`src/rtl/gba_cmd_parser.sv`:
```
// Framed command front end: assembles 10-byte host frames, validates them, answers ACK/NAK
// and kicks GBAPakReader with an offset/length pair, then holds off until the dump completes.
module gba_cmd_parser #(
  parameter int unsigned TIMEOUT_CYCLES = 2700000,
  parameter logic [7:0]  SYNC_BYTE      = 8'hA5
) (
  input  logic        pin_clk,
  input  logic        rst,
  input  logic        uart_byteReady,
  input  logic [7:0]  uart_DataIn,
  output logic        resp_valid,
  output logic [7:0]  resp_data,
  input  logic        resp_ready,
  output logic [23:0] pak_readOffset,
  output logic [24:0] pak_readLength,
  output logic        pak_startDump,
  input  logic        pak_dumpCompleted,
  output logic        busy,
  output logic [2:0]  last_err
);

  localparam int unsigned TW = $clog2(TIMEOUT_CYCLES + 1);
  localparam logic [7:0] ACK = 8'h06;
  localparam logic [7:0] NAK = 8'h15;

  typedef enum logic [3:0] {
    IDLE, RX_OP, RX_OFF, RX_LEN, RX_CHK, CHECK, RESP, START, BUSY
  } state_t;

  state_t        state;
  logic [TW-1:0] toCnt;
  logic [1:0]    byteIdx;
  logic [7:0]    op, chkSum, rxChk;
  logic [23:0]   off;
  logic [31:0]   len;
  logic [2:0]    errCode;
  logic [25:0]   endAddr;
  logic          timedOut;

  assign timedOut = (toCnt == TW'(TIMEOUT_CYCLES - 1));

  // Validation rules, evaluated in priority order; 0 means the frame is good.
  always_comb begin
    endAddr = {2'b00, off} + len[25:0];
    errCode = 3'd0;
    if (chkSum != rxChk)
      errCode = 3'd1;
    else if (op != 8'h01 && op != 8'h02)
      errCode = 3'd2;
    else if (len == 32'd0 || len > 32'h0100_0000)
      errCode = 3'd3;
    else if (op == 8'h01 && endAddr > 26'h100_0000)
      errCode = 3'd4;
  end

  always_ff @(posedge pin_clk) begin
    if (rst) begin
      state          <= IDLE;
      toCnt          <= '0;
      byteIdx        <= '0;
      op             <= '0;
      chkSum         <= '0;
      rxChk          <= '0;
      off            <= '0;
      len            <= '0;
      resp_valid     <= 1'b0;
      resp_data      <= '0;
      pak_readOffset <= '0;
      pak_readLength <= '0;
      pak_startDump  <= 1'b0;
      busy           <= 1'b0;
      last_err       <= '0;
    end else begin
      pak_startDump <= 1'b0;
      case (state)
        IDLE: if (uart_byteReady && uart_DataIn == SYNC_BYTE) begin
          state  <= RX_OP;
          chkSum <= '0;
          toCnt  <= '0;
        end
        RX_OP, RX_OFF, RX_LEN, RX_CHK: begin
          if (uart_byteReady) begin
            toCnt <= '0;
            case (state)
              RX_OP: begin
                op      <= uart_DataIn;
                chkSum  <= chkSum ^ uart_DataIn;
                byteIdx <= '0;
                state   <= RX_OFF;
              end
              RX_OFF: begin
                off     <= {off[15:0], uart_DataIn};
                chkSum  <= chkSum ^ uart_DataIn;
                byteIdx <= (byteIdx == 2'd2) ? 2'd0 : byteIdx + 2'd1;
                if (byteIdx == 2'd2) state <= RX_LEN;
              end
              RX_LEN: begin
                len     <= {len[23:0], uart_DataIn};
                chkSum  <= chkSum ^ uart_DataIn;
                byteIdx <= byteIdx + 2'd1;
                if (byteIdx == 2'd3) state <= RX_CHK;
              end
              default: begin
                rxChk <= uart_DataIn;
                state <= CHECK;
              end
            endcase
          end else if (timedOut) begin
            // A stalled host gets a NAK straight away, bypassing CHECK.
            resp_valid <= 1'b1;
            resp_data  <= NAK;
            last_err   <= 3'd5;
            state      <= RESP;
          end else begin
            toCnt <= toCnt + TW'(1);
          end
        end
        CHECK: begin
          resp_valid <= 1'b1;
          state      <= RESP;
          if (errCode == 3'd0) begin
            resp_data <= ACK;
          end else begin
            resp_data <= NAK;
            last_err  <= errCode;
          end
        end
        RESP: if (resp_ready) begin
          resp_valid <= 1'b0;
          if (resp_data == ACK && op == 8'h01) begin
            pak_readOffset <= off;
            pak_readLength <= len[24:0];
            pak_startDump  <= 1'b1;
            busy           <= 1'b1;
            state          <= START;
          end else begin
            state <= IDLE;
          end
        end
        START: state <= BUSY;
        BUSY: if (pak_dumpCompleted) begin
          busy  <= 1'b0;
          state <= IDLE;
        end
        default: state <= IDLE;
      endcase
    end
  end

endmodule

```
`config.mk`:
```
export PLATFORM = ihp-sg13g2
export DESIGN_NAME = gba_cmd_parser
export DESIGN_NICKNAME = d
export VERILOG_FILES = /design/src/rtl/gba_cmd_parser.sv
export SDC_FILE = /design/constraint.sdc
export NUM_CORES = 1
export LEC_CHECK = 0
export ABC_AREA = 1
export BUFFER_PORTS_ARGS = -buffer_cell sg13g2_buf_2
export CAP_MARGIN = 0
export CORE_UTILIZATION = 54
export DETAILED_ROUTE_END_ITERATION = 8
export PLACE_DENSITY = 0.82
export SYNTH_ARGS = -nofsm -noshare
export SYNTH_HDL_FRONTEND = slang
export SYNTH_SLANG_ARGS = --single-unit
```
`constraint.sdc`:
```
create_clock -name pin_clk -period 2.17 [get_ports pin_clk]
set_input_delay 0.434 -clock pin_clk [delete_from_list [all_inputs] [get_ports pin_clk]]
set_output_delay 0.434 -clock pin_clk [all_outputs]
set_load 0.005 [all_outputs]
```
-- Word-level counts from Yosys, hierarchy flattened
Cells that the tools add are included.
- register bits: 171
- output and inout port bits: 63
- bits of input ports: 13
- logic and storage cells: 124
- bitwise gates (word level): 4
- $lt $le $gt $ge: 2
- eq/ne operators: 30
- mux-type cells: 41
- reduce and logical (&&, ||, !) cells: 29
- $add $sub $neg: 3
- operator list (operator ; number):
    $mux 22 ; 3
    $pmux 22 s2 ; 1
    $mux 8 ; 5
    $gt 32x25->1 const B ; 1
    $logic_not 32->1 ; 1
    $pmux 8 s2 ; 2
    $mux 4 ; 7
    $add 24x26->26 ; 1
    $gt 26x25->1 const B ; 1
    $mux 3 ; 8
    $pmux 4 s6 ; 1
    $reduce_and 3->1 ; 8
    $add 22x1->22 const B ; 1
    $eq 22x22->1 const B ; 1
    $ne 2x2->1 const B ; 9
    $eq 4x3->1 const B ; 4
    $reduce_and 4->1 ; 4
    $pmux 4 s3 ; 1
    $eq 4x2->1 const B ; 2
    $eq 8x1->1 const B ; 1
    $eq 8x3->1 const B ; 1
    $eq 8x8->1 const B ; 1
    $ne 4x4->1 const B ; 2
    $ne 8x1->1 const B ; 1
    other kinds (25) ; 42

-- Longest topological paths before layout
- depth in word-level cells: 10
- mapped depth: 32
- depth with buffers taken out: 32

-- Worst setup path before layout
No wires, ideal clock.
- kind: input to register
- start: input uart_DataIn[2]
- end: register toCnt[21]
- arrival: 2.111 ns
- path slack: -0.068 ns
- data required time: 2.043 ns
- cell stages on the path: 24
- setup time: 0.127 ns
- path through: inv_8 -> nor4_2 -> nand3_1 -> o21ai_1 -> o21ai_1 -> nor2_1 -> nor2_2 -> nor2_2 -> nand3_1 -> nor2_2 -> nand2_2 -> nor2b_2 -> nand2_2 -> nor2_2 -> nand2_2 -> nor2_2 -> nand2_2 -> nor2b_2 -> nand2_2 -> inv_4 -> nand2_2 -> nor2_2 -> nor2_1 -> nor3_2
- longest elaborated chain between the ends: 4
- ends and longest elaborated chain (what ; line ; text):
    from (decl) ; 10 ; input logic [7:0] uart_DataIn,
    $eq 8x8->1 ; 76 ; IDLE: if (uart_byteReady && uart_DataIn == SYNC_BYTE) begin
    $logic_and 1x1->1 ; 76 ;
    $ne 2x2->1 (no line) ; n/a ;
    $reduce_and 3->1 (no line) ; n/a ;
    to (signal assigned) ; 115 ; toCnt <= toCnt + TW'(1);
    to (decl) ; 31 ; logic [TW-1:0] toCnt;
No other way between the ends.
A chain may end at the register's enable or synchronous reset.

-- Worst setup path after layout
- start: register len[1]
- end: register last_err[0]
- longest elaborated chain between the ends: 10
- elaborated cells between the ends (all ways): 15
- ends and longest elaborated chain (what ; line ; text):
    from (decl) ; 35 ; logic [31:0] len;
    from (signal assigned) ; 98 ; len <= {len[23:0], uart_DataIn};
    $add 24x26->26 ; 44 ; endAddr = {2'b00, off} + len[25:0];
    $gt 26x25->1 ; 52 ; else if (op == 8'h01 && endAddr > 26'h100_0000)
    $logic_and 1x1->1 ; 52 ;
    $mux 3 ; 52 ;
    $mux 3 * ; 50 ; else if (len == 32'd0 || len > 32'h0100_0000)
    $mux 3 * ; 48 ; else if (op != 8'h01 && op != 8'h02)
    $mux 3 * ; 46 ; if (chkSum != rxChk)
    $logic_not 3->1 ; 121 ; if (errCode == 3'd0) begin
    $ne 2x2->1 (no line) ; n/a ;
    $reduce_and 4->1 (no line) ; n/a ;
    to (signal assigned) ; 125 ; last_err <= errCode;
    to (decl) ; 19 ; output logic [2:0] last_err
Every way passes the cells marked *; elsewhere a longest branch is shown, timed or not. The select of a mux whose other input is x is not followed.

==> out/results.tsv <==
stage	metric	value	unit
synthesis	average size of a mapped cell	14.77	um2
detailed_routing	Routed Metal2 length	17.34	mm
power	standby leakage power	640.0	nW
synthesis	netlist area before placement	0.01556	mm2
global_route	number of global-route vias before repair	7640	
power	Power Internal	7.355	mW
synthesis	share of the yosys chip area belonging to registers	52.27	%
power	share of power burned in the clock network	33.6	%
critical_path	Worst Setup Path Type	flop to flop	
synthesis	dominant combinational cell family by area after synthesis	simple AND/OR/NAND/NOR gates	
critical_path	Max stage delay cell, worst path	sg13g2_dfrbpq_2	
timing	Max Freq	432.0	MHz
cts	TritonCTS buffer count	49	
synthesis	Synth top area share	52.27	%
synthesis	post-synthesis xor/xnor area fraction	2.333	%
status	violated checks	fanout limit, setup timing	
synthesis	distinct cell type count of the synthesized netlist	33	
timing	number of endpoints failing setup at the final stage	6	
timing	worst clock skew	0.02339	ns
detailed_routing	final routed wire length divided by cell count	20.90	um
synthesis	ranking of synthesized cells by area	sg13g2_dfrbpq_1 (52%), sg13g2_a21oi_1 (9.4%), sg13g2_o21ai_1 (8.1%), sg13g2_nand2_1 (5.2%), sg13g2_inv_1 (4.8%)	
cells_and_area	share of post-route cells with drive strength above 1	14.09	%
cells_and_area	area growth from synthesis to layout	28.34	%
synthesis	synthesized netlist cell count	1053	
cts	clock edge transition at the registers on the reported setup and hold paths	0.03	ns
synthesis	Synth Flop Type	sg13g2_dfrbpq_1	
status	status	finished with violations	
detailed_routing	highest metal layer used by the detailed router	Metal5	
timing	hold_ws	0.2432	ns
synthesis	most common cell in the netlist	sg13g2_dfrbpq_1	
global_route	wire length of the first global-routing pass	47.73	mm
power	fraction of power consumed by sequential logic	50.4	%
timing	unrepaired setup endpoints after global routing	true	
place	Detailed Place HPWL	23.14	mm
global_route	overall fraction of global-route tracks in use	9.564	%
timing	Final Hold Vio Count	0	
detailed_routing	violation count after the first detailed-routing iteration	476	
synthesis	largest area contributor in the netlist	sg13g2_dfrbpq_1	
min_path	Tightest Hold Check Type	input pin to flop	
cts	deepest clock path buffer count	3	
detailed_routing	routed length on Metal3	11.77	mm
synthesis	proportion of synthesized area in mux cells	0	%
die	well-tap cell count	0	
detailed_routing	via count normalized by instance count	5.448	
critical_path	WP data arrival	2.57	ns
synthesis	commonest cells in the netlist	sg13g2_dfrbpq_1 (166), sg13g2_a21oi_1 (161), sg13g2_o21ai_1 (139)	
synthesis	Synth Register Bits	166	
timing	measured slew at the worst slew-check pin	0.3724	ns
detailed_routing	wire length reported by the detailed router	30.27	mm
place	count of buffers from port buffering	71	
critical_path	cell with the most instances on the worst path	sg13g2_nand2_2	
critical_path	capturing element type of the critical path	flop	
die	Boundary Pins	76	
die	area of the core	0.02818	mm2
power	worst-case vdd ir drop	7.782	mV
timing	share of the clock period used by the worst path after layout	106.7	%
cts	clk sink count	166	
cells_and_area	cell area after layout	0.01997	mm2
timing	final critical path time including I/O delays and setup	2.315	ns
cells_and_area	final net count	1457	
detailed_routing	TritonRoute pass-1 iters	4	
detailed_routing	number of design rule violations left after detail routing	0	
critical_path	delay of the slowest cell on the worst path	0.21	ns
critical_path	Critical Path Start Type	flop	
detailed_routing	Post-DRT Antenna Nets	0	
synthesis	fraction of the mapped netlist area in simple logic gates	19.34	%
detailed_routing	Routed Metal4 length	1.144	mm
power	power dissipated by switching net loads	2.128	mW
synthesis	Warnings, synthesis	1	
place	Placed Instance Area	0.01808	mm2
power	total power density per cell area	475.0	mW/mm2
cells_and_area	number of antenna cells inserted	0	
place	placer's final routability congestion estimate	0.4784	
die	std cell rows	44	
die	area of the die	0.04191	mm2
run	number of max-capacitance violations reported	0	
synthesis	post-synthesis compound-gate area fraction	18.25	%
detailed_routing	total vias in the final route	7888	
timing	number of max-fanout violations in the final report	1	
global_route	number of antenna violations at the first check in global routing	0	
timing	Slew HR	85.15	%
cts	H-tree level count	5	
global_route	overflow left after global routing	0	
die	horizontal die dimension	204.7	um
global_route	maximum number of pins on one net before global-route repair	17	
cts	clock tree from TritonCTS	done	
timing	final setup slack of the worst path	-0.1448	ns
cts	Post-CTS Hold Fix Bufs	0	
die	initial core utilization	55.20	%
power	net switching fraction of the power	22.44	%
die	height of the die	204.7	um
power	portion of total power attributed to combinational logic	15.9	%
timing	number of pins with negative max-slew slack in the final report	0	
critical_path	peak fanout along the critical path	4	
critical_path	required arrival time at the worst endpoint	2.42	ns
cts	clock tree root driver cell	sg13g2_buf_8	
cts	Clock Latency Late Sink	0.38	ns
layer usage:
layer / vias up / global-route usage, %
Metal1: 4217 / -
Metal2: 3454 / 26.19
Metal3: 214 / 13.37
Metal4: 3 / 0.1378
Metal5: - / 0
layout make-up:
type                       count  area, um2
sequential                   166       8139
clock buffer                  49       1504
clock inverter                 6      32.66
tie                          170       1234
fill                        1309       8216
inverter                     144      831.0
timing repair buffer         222       1883
multi-input combinational    691       6341
cell usage in the layout (no fill, tap or decap), types with 4 or more instances in the layout:
master and instances:
sg13g2_a21oi_1 157, sg13g2_a21oi_2 4, sg13g2_a221oi_1 5, sg13g2_and2_1 6, sg13g2_and3_1 8, sg13g2_buf_1 144, sg13g2_buf_16 18, sg13g2_buf_2 72
sg13g2_buf_8 37, sg13g2_dfrbpq_1 162, sg13g2_dfrbpq_2 4, sg13g2_inv_1 142, sg13g2_nand2_1 94, sg13g2_nand2_2 35, sg13g2_nand2b_1 9, sg13g2_nand3_1 25
sg13g2_nand4_1 10, sg13g2_nor2_1 94, sg13g2_nor2_2 17, sg13g2_nor2b_1 7, sg13g2_nor2b_2 4, sg13g2_nor3_1 33, sg13g2_nor4_1 7, sg13g2_o21ai_1 139
sg13g2_tiehi 166, sg13g2_tielo 4, sg13g2_xnor2_1 14, sg13g2_xor2_1 11
state kept, by name (all words and copies together), names as in the netlist:
name            count
resp_data           3
rxChk               8
chkSum              8
toCnt              22
len                32
pak_readOffset     24
pak_startDump       1
off                24
state               4
byteIdx             2
resp_valid          1
last_err            3
busy                1
op                  8
pak_readLength     25
logic make-up after synthesis:
| kind of cell | Yosys count |
|---|---|
| other | 2 |
| AOI/OAI and AO/OA | 309 |
| DFF | 166 |
| buffers and inverters | 194 |
| and+or+nand+nor | 357 |
| xor gates and xnor gates | 25 |
worst max-delay path: cells and delay by family, from the launching register on:
family	cells	cell delay [ns]
buf+inv	1	0.09
xor+xnor	1	0.07
flops	1	0.21
compound gates	2	0.17
simple gates	24	1.69
power by group through the flow:
stage	logic, mW	clock network [mW]	registers [mW]
3_3_place_gp	1.36	0	4.80
5_1_grt	1.68	3.36	4.81
6_report	1.51	3.19	4.78
3_5_place_dp	1.41	0	4.81
2_1_floorplan	0.998	0	4.76
4_1_cts	1.44	3.22	4.78
stage by stage:
step	util, %	power (mW)	setup TNS [ns]	setup slack (ns)	cells
floorplan	-	5.753	-0.08874	-0.06833	1221
global placement	64.15	6.156	-0.8865	-0.1789	1382
detailed placement	64.15	6.219	-2.165	-0.3228	1382
CTS	69.92	9.437	-0.3571	-0.09698	1440
global route	70.85	9.853	-1.663	-0.2716	1448
finish	70.85	9.483	-0.6167	-0.1448	1448
final timing paths:
check	endpoint	cells past startpoint	start	slack, ns
setup / recovery	last_err[0]$_SDFFE_PP0P_	28	len[1]$_SDFFE_PP0P_	-0.14
setup reg to reg	last_err[0]$_SDFFE_PP0P_	28	len[1]$_SDFFE_PP0P_	-0.14
hold / removal	resp_data[0]$_SDFFE_PP0P_	2	rst	0.24
hold reg to reg	toCnt[4]$_SDFFE_PP0P_	2	toCnt[4]$_SDFFE_PP0P_	0.29
what timing repair did:
item	CTS	global route
resized for setup	19	30
pin swaps	17	21
setup endpoints to repair	5	9
endpoints found under the hold margin	0	0
setup buffers	3	9
Note: power is estimated with default switching activity, not from simulation.
